===== config.mk =====
export PLATFORM = ihp-sg13g2
export DESIGN_NAME = oddr_burst_ctrl
export DESIGN_NICKNAME = d
export VERILOG_FILES = /design/src/rtl/oddr_burst_ctrl.sv
export SDC_FILE = /design/constraint.sdc
export NUM_CORES = 1
export LEC_CHECK = 0
export BUFFER_PORTS_ARGS = -buffer_cell sg13g2_buf_2
export CAP_MARGIN = 40
export CELL_PAD_IN_SITES_DETAIL_PLACEMENT = 1
export CELL_PAD_IN_SITES_GLOBAL_PLACEMENT = 2
export CORE_UTILIZATION = 31
export CTS_BUF_LIST = sg13g2_buf_8
export CTS_CLUSTER_SIZE = 6
export DETAILED_ROUTE_END_ITERATION = 8
export PLACE_DENSITY = 0.87
export SLEW_MARGIN = 20
export SYNTH_ARGS = -nofsm -noshare
export SYNTH_HDL_FRONTEND = slang
export SYNTH_SLANG_ARGS = --single-unit

===== constraint.sdc =====
create_clock -name clk -period 1.2 [get_ports clk]
set_clock_uncertainty 0.2 [all_clocks]
set_input_delay 0.36 -clock clk [delete_from_list [all_inputs] [get_ports clk]]
set_output_delay 0.36 -clock clk [all_outputs]
set_load 0.005 [all_outputs]

===== src/rtl/oddr_burst_ctrl.sv =====
`default_nettype none
// +----------------------------------------------------------------------------+
// | oddr_burst_ctrl: ODDRE1 SR release sequencing and tristate-framed bursts.  |
// | Define ODDR_BURST_CTRL_B2B_EN to chain bursts directly from POST. Rev 1.0  |
// +----------------------------------------------------------------------------+
module oddr_burst_ctrl #(
    parameter int DW        = 8,
    parameter int BURST_LEN = 4,
    parameter int SR_HOLD   = 4,
    parameter int PRE       = 1,
    parameter int POST      = 1
) (
    input  logic          clk,
    input  logic          rst,
    input  logic          en,
    input  logic          wr_valid,
    output logic          wr_ready,
    input  logic [DW-1:0] wr_d1,
    input  logic [DW-1:0] wr_d2,
    output logic          oddr_sr,
    output logic [DW-1:0] oddr_d1,
    output logic [DW-1:0] oddr_d2,
    output logic          oddr_tri,
    output logic          link_rdy,
    output logic          busy,
    output logic          underrun
);

    localparam int C_SETTLE = 3;
    localparam int C_M0     = (SR_HOLD > C_SETTLE) ? SR_HOLD : C_SETTLE;
    localparam int C_M1     = (BURST_LEN > C_M0) ? BURST_LEN : C_M0;
    localparam int C_M2     = (PRE > C_M1) ? PRE : C_M1;
    localparam int C_MAX    = (POST > C_M2) ? POST : C_M2;
    localparam int C_CNT_W  = $clog2(C_MAX + 1);

    localparam logic [C_CNT_W-1:0] C_HOLD_LAST   = C_CNT_W'(SR_HOLD - 1);
    localparam logic [C_CNT_W-1:0] C_SETTLE_LAST = C_CNT_W'(C_SETTLE - 1);
    localparam logic [C_CNT_W-1:0] C_PRE_LAST    = C_CNT_W'(PRE - 1);
    localparam logic [C_CNT_W-1:0] C_BURST_LAST  = C_CNT_W'(BURST_LEN - 1);
    localparam logic [C_CNT_W-1:0] C_POST_LAST   = C_CNT_W'(POST - 1);

    typedef enum logic [2:0] {
        S_HOLD   = 3'd0,
        S_SETTLE = 3'd1,
        S_IDLE   = 3'd2,
        S_PRE    = 3'd3,
        S_BURST  = 3'd4,
        S_POST   = 3'd5
    } state_t;

    state_t               r_state;
    state_t               w_state_nxt;
    logic [C_CNT_W-1:0]   r_cnt;
    logic                 w_cnt_clr;
    logic                 w_in_burst;
    logic                 w_accept;
    logic                 w_frame;

    always_comb begin
        w_state_nxt = r_state;
        case (r_state)
            S_HOLD:   if (r_cnt == C_HOLD_LAST)   w_state_nxt = S_SETTLE;
            S_SETTLE: if (r_cnt == C_SETTLE_LAST) w_state_nxt = S_IDLE;
            S_IDLE:   if (wr_valid)               w_state_nxt = (PRE == 0) ? S_BURST : S_PRE;
            S_PRE:    if (r_cnt == C_PRE_LAST)    w_state_nxt = S_BURST;
            S_BURST:  if (r_cnt == C_BURST_LAST)  w_state_nxt = (POST == 0) ? S_IDLE : S_POST;
            S_POST: begin
                if (r_cnt == C_POST_LAST) begin
`ifdef ODDR_BURST_CTRL_B2B_EN
                    w_state_nxt = wr_valid ? S_BURST : S_IDLE;
`else
                    w_state_nxt = S_IDLE;
`endif
                end
            end
            default:  w_state_nxt = S_HOLD;
        endcase
        // Dropping enable overrides every transition and parks the ODDRs in reset.
        if (!en) begin
            w_state_nxt = S_HOLD;
        end
    end

    assign w_cnt_clr  = !en || (w_state_nxt != r_state) || (r_state == S_IDLE);
    assign w_in_burst = en && (r_state == S_BURST);
    assign w_accept   = w_in_burst && wr_valid;
    assign w_frame    = en && ((r_state == S_PRE) || (r_state == S_BURST) || (r_state == S_POST));

    always_ff @(posedge clk or posedge rst) begin
        if (rst) begin
            r_state  <= S_HOLD;
            r_cnt    <= '0;
            oddr_sr  <= 1'b1;
            oddr_tri <= 1'b1;
            oddr_d1  <= '0;
            oddr_d2  <= '0;
            wr_ready <= 1'b0;
            link_rdy <= 1'b0;
            busy     <= 1'b0;
            underrun <= 1'b0;
        end else begin
            r_state  <= w_state_nxt;
            r_cnt    <= w_cnt_clr ? '0 : r_cnt + C_CNT_W'(1);
            oddr_sr  <= (w_state_nxt == S_HOLD);
            // Tristate and data trail the state by one cycle to line up with the ODDR launch.
            oddr_tri <= !w_frame;
            oddr_d1  <= w_accept ? wr_d1 : '0;
            oddr_d2  <= w_accept ? wr_d2 : '0;
            underrun <= w_in_burst && !wr_valid;
            wr_ready <= (w_state_nxt == S_BURST);
            link_rdy <= (w_state_nxt != S_HOLD) && (w_state_nxt != S_SETTLE);
            busy     <= (w_state_nxt == S_PRE) || (w_state_nxt == S_BURST) ||
                        (w_state_nxt == S_POST);
        end
    end

endmodule
`default_nettype wire


# Word level (Yosys, flattened, before mapping)
# Cells that the tools add are included.
classes:
  add_sub_neg: 1
  n_eq_ne: 12
  n_mux: 11
  n_reduce_logical: 18
ops:
  columns: ["operator", "count"]
  rows:
  - ["two-way mux 3 bit", 8]
  - ["case mux 3 bit (6 select lines)", 1]
  - ["two-way mux 8 bit", 2]
  - ["== test 3 x 2 -> 1 bit, second input constant", 5]
  - ["== test 3 bit, second input constant", 4]
  - ["logical NOT 3 bit", 3]
  - ["logical OR 1 bit", 6]
  - ["logical AND 1 bit", 5]
  - ["adder 3 x 1 -> 3 bit, second input constant", 1]
  - ["== test 3 x 1 -> 1 bit, second input constant", 1]
  - ["logical NOT 1 bit", 3]
  - ["!= test 3 x 1 -> 1 bit, second input constant", 1]
  - ["!= test 3 bit", 1]
  - ["nonzero test 3 bit", 1]
totals:
  register_bits: 28
  inputBits: 20
  out_inout_bits: 22
  elab_cells: 52

# Logic depth before layout (Yosys ltp)
# Gate-level depths: netlist (run 1).
depth:
  depth_word: 8
  depth_mapped: 6

# Worst setup path after synthesis (run 1)
# Ideal clock, no wire load.
synth_timing:
  kind: "flip-flop to flip-flop"
  from: "reg r_state[2]"
  to: "reg oddr_d1[4]"
  setup_time_ns: 0.116
  arrival_ns: 0.803
  required_time_ns: 0.884
  setup_slack_ns: 0.082
  stages_incl_launch_ff: 7
  path_buffers: 3
  synth_period_minus_slack_ns: 1.118
  path_cell_list: "dfrbpq_1 > buf_8 > nor2b_2 > and4_1 > buf_8 > buf_16 > and2_1"
synth_via:
  elab_chain_len: 4
synth_rtl:
  columns: ["item", "line_no", "source"]
  rows:
  - ["from (decl)", "51", "state_t r_state;"]
  - ["from (signal assigned)", "102", "r_state <= w_state_nxt;"]
  - ["== test 3 bit", "85", "assign w_in_burst = en && (r_state == S_BURST);"]
  - ["logical AND 1 bit", "85", null]
  - ["logical AND 1 bit", "86", "assign w_accept = w_in_burst && wr_valid;"]
  - ["two-way mux 8 bit", "107", "oddr_d1 <= w_accept ? wr_d1 : '0;"]
  - ["to (signal assigned)", "107", null]
  - ["to (decl)", "21", "output logic [DW-1:0] oddr_d1,"]
# No other way between the ends.

# Final worst setup path (run 1)
layout_timing:
  from: "reg r_cnt[1]"
  to: "reg r_cnt[2]"
layout_via:
  elab_chain_len: 8
  word_cells_on_any_way: 15
layout_rtl:
  columns: ["item", "line_no", "source"]
  rows:
  - ["from (decl)", "53", "logic [C_CNT_W-1:0] r_cnt;"]
  - ["from (signal assigned)", "103", "r_cnt <= w_cnt_clr ? '0 : r_cnt + C_CNT_W'(1);"]
  - ["== test 3 x 2 -> 1 bit, or another cell as far along", "62, 66", null]
  - ["two-way mux 3 bit (on tied branches)", null, null]
  - ["case mux 3 bit (6 select lines)", "61", "case (r_state)"]
  - ["two-way mux 3 bit", "79", "if (!en) begin"]
  - ["!= test 3 bit", "84", "assign w_cnt_clr = !en || (w_state_nxt != r_state) || (r_state == S_IDLE);"]
  - ["logical OR 1 bit (2 in series)", "84", null]
  - ["two-way mux 3 bit (*)", "103", null]
# Mark *: on every way between the ends. The rest lies on a longest branch, timed or not.

==> results of run 1 <==
## worst max path at each step
| stage | startpoint | end | slack [ns] | cells after the start |
|---|---|---|---|---|
| detailed placement | r_cnt[1]$_DFF_PP0_ | r_cnt[2]$_DFF_PP0_ | -0.04 | 5 |
| finish | r_cnt[1]$_DFF_PP0_ | r_cnt[2]$_DFF_PP0_ | 0.07 | 5 |
| CTS | r_state[1]$_DFF_PP0_ | r_cnt[2]$_DFF_PP0_ | 0.009 | 5 |
| floorplan | r_state[2]$_DFF_PP0_ | oddr_d1[4]$_DFF_PP0_ | 0.08 | 6 |
| global route | r_cnt[2]$_DFF_PP0_ | r_cnt[2]$_DFF_PP0_ | -0.004 | 5 |
| global placement | r_cnt[1]$_DFF_PP0_ | r_cnt[2]$_DFF_PP0_ | 0.03 | 5 |
## worst max-delay path: cells and delay by family (launching register included)
family / cells / cell delay, ns
multiplexers: 1 / 0.18
AND/OR/NAND/NOR: 1 / 0.07
AO/OA/AOI/OAI: 2 / 0.26
buffers and inverters: 1 / 0.09
flip-flops: 1 / 0.20
## final cells by class
| type | count | area share (%) |
|---|---|---|
| Sequential cell | 28 | 49.9 |
| Multi-Input combinational cell | 71 | 24.2 |
| Timing Repair Buffer | 64 | 20.2 |
| Clock buffer | 5 | 4.26 |
| Inverter | 7 | 1.44 |
## per-layer routing
| metal | global-route usage [%] | share of wire (%) | wire length, um | up-vias |
|---|---|---|---|---|
| Metal1 | - | - | - | 510 |
| Metal2 | 11.8 | 56 | 2490 | 402 |
| Metal4 | 0 | 0 | 0 | 0 |
| Metal5 | 0 | 0 | 0 | - |
| Metal3 | 6.46 | 44 | 1950 | 0 |
## stage by stage
step / power [mW] / std cells
3_3_place_gp: 1.56 / 162
6_report: 2.11 / 175
4_1_cts: 2.09 / 167
5_1_grt: 2.19 / 175
2_1_floorplan: 1.51 / 112
3_5_place_dp: 1.58 / 162
## repair_timing
item                                   in CTS  in global routing
setup endpoints to repair                   3                 19
endpoints found under the hold margin       0                  0
pin swaps                                   0                  2
resized for setup                           1                  6
cloned                                      0                  0
setup buffers                               0                  8
## sequential cells by signal, summed over array words and instances (netlist names)
register and flops:
r_cnt 3, wr_ready 1, oddr_d1 8, r_state 3
underrun 1, link_rdy 1, oddr_sr 1, oddr_d2 8
oddr_tri 1, busy 1
## cell families after synthesis
kind of cell	share of synthesized area, %
xor gates and xnor gates	1.31
buffers and inverters	7.94
AOI/OAI and AO/OA	7.20
and+or+nand+nor	20.8
muxes	0.900
DFF	61.9
## where the power goes
part	switching [mW]	internal, mW	total [mW]
sequential	0.0285	1.32	1.35
clock	0.204	0.307	0.512
combinational	0.132	0.119	0.251
total	0.364	1.75	2.11
## cell usage in the layout, fill, tap and decap left out, drive strengths merged, types with 2 or more instances in the layout
cell | netlist | layout
nand2 | 7 | 7
and2 | 20 | 20
buf | 6 | 69
nor3 | 2 | 2
a21oi | 7 | 7
o21ai | 6 | 6
dfrbpq | 28 | 28
nor2 | 11 | 11
a221oi | 2 | 2
nor2b | 6 | 6
inv | 7 | 7
==> impl_metrics.json, run 1 <==
{
  "hold_depth": 2,
  "antenna_found_initial": 0,
  "fin_area_um2": 2770,
  "wl_per_cell_um": 25.3,
  "worstReg2RegStart": "r_cnt[1]$_DFF_PP0_",
  "start_kind": "flop",
  "detail-route-antenna-nets": 0,
  "grt.total_usage_pct": 4.39,
  "cts_tree": "built",
  "fin_ws_ns": 0.0705,
  "synth_seq_cells": 28,
  "cpMaxStageDelayCell": "dfrbpq_2",
  "rr_worst_depth": 5,
  "drcViolationCount": 0,
  "cts_max_level": 2,
  "synth_area_leaders": "dfrbpq_1 62%, and2_1 8.2%, nor2_1 3.6%, buf_8 3.2%, a21oi_1 2.9%",
  "routed_wl_um": 4430,
  "vias": 912,
  "via_per_inst": 5.21,
  "synth_cell_types": 26,
  "worstHoldStart": "wr_d1[2]",
  "cts_buffer_depth": 2,
  "clk_pin_slew_ns": 0.03,
  "fin_util_pct": 39.6,
  "multi_input_area_um2": 670,
  "grt_max_degree": 9,
  "grt_pass1_wl_um": 6740,
  "hold_path_end": "oddr_d1[2]$_DFF_PP0_",
  "io_buffers": 41,
  "worst_pin_slew_ns": 0.175,
  "yosysWarnings": 1,
  "worst_r2r_endpoint": "r_cnt[2]$_DFF_PP0_",
  "dieArea_um2": 14300,
  "critPathMaxFanout": 4,
  "hold_viol": 0,
  "nets": 197,
  "holdWs_ns": 0.163,
  "syn2layout_area_growth_pct": 24.9,
  "n_tap_cell": 0,
  "ir_worst_vdd_uv": 5580,
  "r2r_slack_ns": 0.07,
  "ios": 42,
  "synthCells": 112,
  "grt_pass1_vias": 948,
  "yosys.area.top_type_share_pct": 61.9,
  "die_h_um": 120,
  "synth_commonest_cells": "28 x dfrbpq_1, 20 x and2_1, 11 x nor2_1",
  "diodes": 0,
  "synth_fp_nets": 132,
  "hold_class": "in -> reg",
  "critical_path_class": "reg -> reg",
  "fillers": 488,
  "slowest_delay_ns": 0.20,
  "finalCritPeriodShare_pct": 94.1,
  "design.core.area_um2": 6990,
  "final-setup-viol-count": 0,
  "finalSetupTns_ns": 0,
  "maxSlewHeadroom_pct": 93.0,
  "finalMaxSlewViolations": 0,
  "fp-row-count": 22,
  "yosysTopAreaCell": "dfrbpq_1",
  "clk_latency_ns": 0.14,
  "worstPathRequired_ns": 1.02,
  "min_period_ns": 1.13,
  "crit_chain": "buf_2, mux2_2, a221oi_1, o21ai_1, nor2_1",
  "cts.sinks": 28,
  "preCtsSetupSlack_ns": -0.0414,
  "ys_seq_area_share_pct": 61.9,
  "grt.overflow.total": 0,
  "status": "complete, no violations",
  "syn_area_per_cell_um2": 19.8,
  "gp_congestion": 0.448,
  "pwr_density_cell_nw_per_um2": 764,
  "cap_violations": 0,
  "drv_fanout": 0,
  "dp_hpwl_um": 3650,
  "root_buffer": "buf_8",
  "syn_area_um2": 2220,
  "cp_data_arrival_time_ns": 0.95,
  "yosysMostFrequentCell": "dfrbpq_1",
  "placed_cell_area_um2": 2570,
  "hold_buffers": 0,
  "drt_iter0_markers": 41,
  "drt_pre_antenna_iters": 4,
  "ys.flop_type": "dfrbpq_1",
  "cts_made_buffers": 5,
  "register_area_um2": 1380,
  "cp-end-kind": "flop",
  "die_w_um": 120,
  "start_util_pct": 31.7,
  "drive_gt1_share_pct": 34.9,
  "fmax_mhz": 885,
  "leakage_nw": 262
}
Power figures use the tool's default switching activity.
==> inputs of run 2 (changes only) <==
--- a/config.mk
+++ b/config.mk
@@ -14,6 +14,7 @@
 export CTS_CLUSTER_SIZE = 6
 export DETAILED_ROUTE_END_ITERATION = 8
 export PLACE_DENSITY = 0.87
+export RECOVER_POWER = 100
 export SLEW_MARGIN = 20
 export SYNTH_ARGS = -nofsm -noshare
 export SYNTH_HDL_FRONTEND = slang
==> run 2 against run 1 <==
Compared with the run above: wire length fell by 1.2%; via count decreased by 1.1%; combinational power is 2% lower; global-route usage did not move; critical path type unchanged; critical path depth unchanged; power shrank 0.24%; largest power group unchanged; design area down 1.9%; count of clock-buffer cells in the layout unchanged; hold slack about the same; critical endpoint unchanged.
==> impl_metrics.json, run 2 (synthesis results as in run 1) <==
{
  "fmax_mhz": 884,
  "io_buffers": 41,
  "drv_fanout": 0,
  "start_util_pct": 31.7,
  "via_per_inst": 5.15,
  "drcViolationCount": 0,
  "numPlacedInstances": 162,
  "detail-route-antenna-nets": 0,
  "drt_iter0_markers": 36,
  "pwr_density_cell_nw_per_um2": 777,
  "finalCritPeriodShare_pct": 94.3,
  "cts.sinks": 28,
  "worstPathRequired_ns": 1.02,
  "clk_latency_ns": 0.14,
  "maxSlewHeadroom_pct": 91.2,
  "cap_violations": 0,
  "final_cell_mix": "42 x buf_1, 23 x dfrbpq_1, 21 x buf_2",
  "syn2layout_area_growth_pct": 22.5,
  "holdWs_ns": 0.163,
  "grt_use_metal3_pct": 6.46,
  "diodes": 0,
  "fp-row-count": 22,
  "wl_per_cell_um": 25.0,
  "clk_pin_slew_ns": 0.03,
  "ir_worst_vdd_uv": 9870,
  "grt_use_metal4_pct": 0,
  "drt_pre_antenna_iters": 4,
  "top_regs": "oddr_d1: 8 flops, oddr_d2: 8 flops",
  "nets": 197,
  "cts_max_level": 2,
  "grt_pass1_wl_um": 6740,
  "grt_max_degree": 9,
  "vias": 902,
  "busiest_layer": "Metal2",
  "drive_gt1_share_pct": 20.0,
  "die_h_um": 120,
  "hold_class": "in -> reg",
  "final_common_cell": "buf_1",
  "gp_congestion": 0.448,
  "leakage_nw": 262,
  "die_w_um": 120,
  "fin_cells": 175,
  "routed_wl_um": 4380,
  "cpMaxStageDelayCell": "dfrbpq_2",
  "register_area_um2": 1380,
  "grt_pass1_vias": 948,
  "dp_hpwl_um": 3650,
  "antenna_found_initial": 0,
  "use_metal2_pct": 11.8,
  "start_kind": "flop",
  "ios": 42,
  "dieArea_um2": 14300,
  "finalMaxSlewViolations": 0,
  "cp_data_arrival_time_ns": 0.95,
  "n_tap_cell": 0,
  "status": "complete, no violations",
  "cts_buffer_depth": 2,
  "min_period_ns": 1.13,
  "final-setup-viol-count": 0,
  "cts_tree": "built",
  "fillers": 501,
  "worst_pin_slew_ns": 0.220,
  "grt.total_usage_pct": 4.39,
  "critPathMaxFanout": 4,
  "grt.overflow.total": 0,
  "cp-end-kind": "flop",
  "crit_chain": "buf_2, mux2_2, a221oi_1, o21ai_1, nor2_1",
  "hold_viol": 0,
  "cts_made_buffers": 5,
  "root_buffer": "buf_8",
  "design.core.area_um2": 6990,
  "multi_input_area_um2": 670,
  "slowest_delay_ns": 0.20,
  "hold_buffers": 0,
  "critical_path_class": "reg -> reg"
}
[run 2: worst paths after layout]
kind | endpoint | slack (ns) | start | depth (start not counted)
max in group asynchronous | link_rdy$_DFF_PP0_ | 0.16 | rst | 3
min | oddr_d1[2]$_DFF_PP0_ | 0.16 | wr_d1[2] | 2
max | r_cnt[2]$_DFF_PP0_ | 0.07 | r_cnt[1]$_DFF_PP0_ | 5
min in group asynchronous | oddr_sr$_DFF_PP1_ | 0.35 | rst | 2
min reg2reg | r_cnt[0]$_DFF_PP0_ | 0.19 | r_cnt[0]$_DFF_PP0_ | 2
max reg2reg | r_cnt[2]$_DFF_PP0_ | 0.07 | r_cnt[1]$_DFF_PP0_ | 5
[run 2: area by class of cell]
class / count / area share (%)
inverters: 7 / 1.40
flip-flops and latches: 28 / 50.8
multi-input cells: 71 / 24.6
repair buffers: 64 / 18.8
clock buffers: 5 / 4.34
[run 2: layer usage]
| metal | wire length (um) | share of wire (%) |
|---|---|---|
| Metal4 | 23 | 0.53 |
| Metal2 | 2460 | 56 |
| Metal3 | 1900 | 43 |
| Metal5 | 0 | 0 |
[run 2: what timing repair did]
item | 4_1_cts | 5_1_grt
pin swaps | 0 | 2
setup endpoints to repair | 3 | 19
resized for setup | 1 | 6
setup buffers | 0 | 8
[run 2: critical path: cells and delay by family (launching register included)]
family,cells,cell delay [ns]
muxes,1,0.18
AOI/OAI and AO/OA,2,0.26
buffers and inverters,1,0.09
DFF,1,0.20
and+or+nand+nor,1,0.07
[run 2: report_power, final]
part           internal (mW)  switching (mW)
clock                  0.307           0.203
combinational          0.116           0.131
sequential              1.32          0.0284
[run 2: stage by stage]
step	setup slack (ns)	total power, mW	instance area, um^2	TNS (ns)	util, %
floorplan	0.0817	1.51	2220	0	-
global placement	0.0282	1.56	2570	0	36.9
detailed placement	-0.0414	1.58	2570	-0.0931	36.9
CTS	0.00851	2.09	2690	0	38.6
global route	-0.00354	2.19	2720	-0.00354	38.9
finish	0.0686	2.11	2720	0	38.9
==> inputs of run 3 (changes only) <==
--- a/config.mk
+++ b/config.mk
@@ -5,6 +5,7 @@
 export SDC_FILE = /design/constraint.sdc
 export NUM_CORES = 1
 export LEC_CHECK = 0
+export ABC_AREA = 1
 export BUFFER_PORTS_ARGS = -buffer_cell sg13g2_buf_2
 export CAP_MARGIN = 40
 export CELL_PAD_IN_SITES_DETAIL_PLACEMENT = 1
@@ -13,7 +14,7 @@
 export CTS_BUF_LIST = sg13g2_buf_8
 export CTS_CLUSTER_SIZE = 6
 export DETAILED_ROUTE_END_ITERATION = 8
-export PLACE_DENSITY = 0.87
+export PLACE_DENSITY = 0.88
 export RECOVER_POWER = 100
 export SLEW_MARGIN = 20
 export SYNTH_ARGS = -nofsm -noshare
==> run 3 against run 2 <==
Compared with the run above: wire length is 7.0% lower; combinational power is 15% higher; via count is 9.0% lower; hold slack better by 0.0037 ns; global-route usage hardly changed; fmax is 2.1% lower; clock power hardly changed; synthesized area is 5.5% lower; critical path depth is 3 higher.
==> impl_metrics.json, run 3 <==
{
  "start_util_pct": 32.4,
  "worstPathRequired_ns": 1.01,
  "cpMaxStageDelayCell": "dfrbpq_2",
  "detail-route-antenna-nets": 0,
  "cp_data_arrival_time_ns": 0.97,
  "worst_pin_slew_ns": 0.217,
  "fillers": 460,
  "hold_viol": 0,
  "numPlacedInstances": 158,
  "critical_path_class": "reg -> reg",
  "grt.overflow.total": 0,
  "drcViolationCount": 0,
  "crit_chain": "nor2_2, nand2_2, nand2_2, nor2b_2, nand2_2, nand2_2, nand2_2, nor3_1",
  "min_period_ns": 1.16,
  "finalMaxSlewViolations": 0,
  "grt_max_degree": 9,
  "hold_buffers": 0,
  "status": "complete, no violations",
  "critPathMostFrequentCell": "nand2_2",
  "drt_iter0_markers": 43,
  "slowest_delay_ns": 0.21,
  "yosysTopAreaCell": "dfrbpq_1",
  "rsz0062_at_grt": "yes",
  "ir_worst_vdd_uv": 4430,
  "preCtsSetupSlack_ns": -0.0519,
  "final-setup-viol-count": 0,
  "syn_area_um2": 2100,
  "cts_max_level": 2,
  "fmax_mhz": 866,
  "die_w_um": 117,
  "start_kind": "flop",
  "wl_per_cell_um": 24.5,
  "via_per_inst": 4.95,
  "pwr_density_cell_nw_per_um2": 819,
  "drive_gt1_share_pct": 35.5,
  "cts_made_buffers": 5,
  "die_h_um": 117,
  "drt_pre_antenna_iters": 4,
  "grt_pass1_wl_um": 6420,
  "ys.flop_type": "dfrbpq_1",
  "yosys.area.top_type_share_pct": 65.5,
  "vias": 821,
  "cts_buffer_depth": 2,
  "syn2layout_area_growth_pct": 27.6,
  "clk_latency_ns": 0.14,
  "grt.total_usage_pct": 4.40,
  "n_tap_cell": 0,
  "ios": 42,
  "grt_pass1_vias": 957,
  "io_buffers": 41,
  "diodes": 0,
  "yosysWarnings": 1,
  "routed_wl_um": 4070,
  "fin_cells": 166,
  "synth_cell_types": 19,
  "synthCells": 106,
  "root_buffer": "buf_8",
  "leakage_nw": 235,
  "gp_congestion": 0.570,
  "drv_fanout": 0,
  "finalCritPeriodShare_pct": 96.3,
  "final_cell_mix": "36 x buf_1, 23 x dfrbpq_1, 20 x buf_2",
  "cts_tree": "built",
  "ys_seq_area_share_pct": 65.5,
  "design.core.area_um2": 6480,
  "total_power_mw": 2.19,
  "fin_ws_ns": 0.0449,
  "yosysMostFrequentCell": "dfrbpq_1",
  "cap_violations": 0,
  "nets": 188,
  "synth_fp_nets": 126,
  "fp-row-count": 21,
  "hold_class": "in -> reg",
  "top_regs": "oddr_d1: 8 flops, oddr_d2: 8 flops",
  "maxSlewHeadroom_pct": 91.3,
  "antenna_found_initial": 0,
  "critPathMaxFanout": 5,
  "syn_area_per_cell_um2": 19.8,
  "synth_seq_cells": 28,
  "dieArea_um2": 13700,
  "cts.sinks": 28,
  "synth_area_leaders": "dfrbpq_1 65%, nor2b_1 8.2%, nand2_2 6.8%, inv_1 2.6%, nor3_2 2.3%",
  "cp-end-kind": "flop",
  "dp_hpwl_um": 3400,
  "clk_pin_slew_ns": 0.03,
  "final_common_cell": "buf_1",
  "synth_commonest_cells": "28 x dfrbpq_1, 19 x nor2b_1, 13 x nand2_2"
}
run 3: layout make-up:
| cell class | instances | area [um^2] | share of cell area (%) |
|---|---|---|---|
| Multi-Input combinational cell | 64 | 655 | 24.5 |
| Inverter | 13 | 78.0 | 2.92 |
| Clock buffer | 5 | 118 | 4.41 |
| Sequential cell | 28 | 1380 | 51.6 |
| Timing Repair Buffer | 56 | 443 | 16.6 |
run 3: metal layers:
layer	global-route usage [%]	wire [um]
Metal2	10.9	2170
Metal5	0	0
Metal3	7.20	1870
Metal4	0	33
run 3: per-stage QoR:
stage | hold WS, ns | utilization (%) | TNS (ns) | instance area (um^2)
CTS | 0.135 | 41.2 | 0 | 2670
global route | 0.160 | 41.3 | -0.0670 | 2670
floorplan | 0.100 | - | 0 | 2100
detailed placement | 0.125 | 39.4 | -0.130 | 2550
finish | 0.167 | 41.3 | 0 | 2670
global placement | 0.114 | 39.4 | -0.00947 | 2550
run 3: power by group:
part	total (mW)	switching, mW	internal [mW]
Sequential	1.40	0.0478	1.35
Combinational	0.284	0.152	0.132
Clock	0.509	0.201	0.307
Total	2.19	0.400	1.79
run 3: final timing paths:
check,from,end,slack (ns),depth (start not counted)
max reg2reg,r_cnt[0]$_DFF_PP0_,r_cnt[2]$_DFF_PP0_,0.04,8
min in group asynchronous,rst,oddr_d2[4]$_DFF_PP0_,0.32,2
max,r_cnt[0]$_DFF_PP0_,r_cnt[2]$_DFF_PP0_,0.04,8
min,wr_d2[2],oddr_d2[2]$_DFF_PP0_,0.17,2
min reg2reg,r_cnt[0]$_DFF_PP0_,r_cnt[0]$_DFF_PP0_,0.19,2
max in group asynchronous,rst,r_state[0]$_DFF_PP0_,0.19,3
run 3: cells by family after synthesis:
family	after synthesis	share of synthesized area, %
compound gates	4	1.99
xor+xnor	1	0.693
buf+inv	14	4.33
flops	28	65.5
simple gates	59	27.5
run 3: repair_timing:
action                     CTS  global route
setup endpoints to repair    1             6
cloned                       0             0
setup buffers                0             3
pin swaps                    0             1
resized for setup            1            10
run 3: worst max-delay path, delay by kind of cell, from the launching register on:
family / cells / cell delay, ns
flops: 1 / 0.21
simple gates: 8 / 0.61
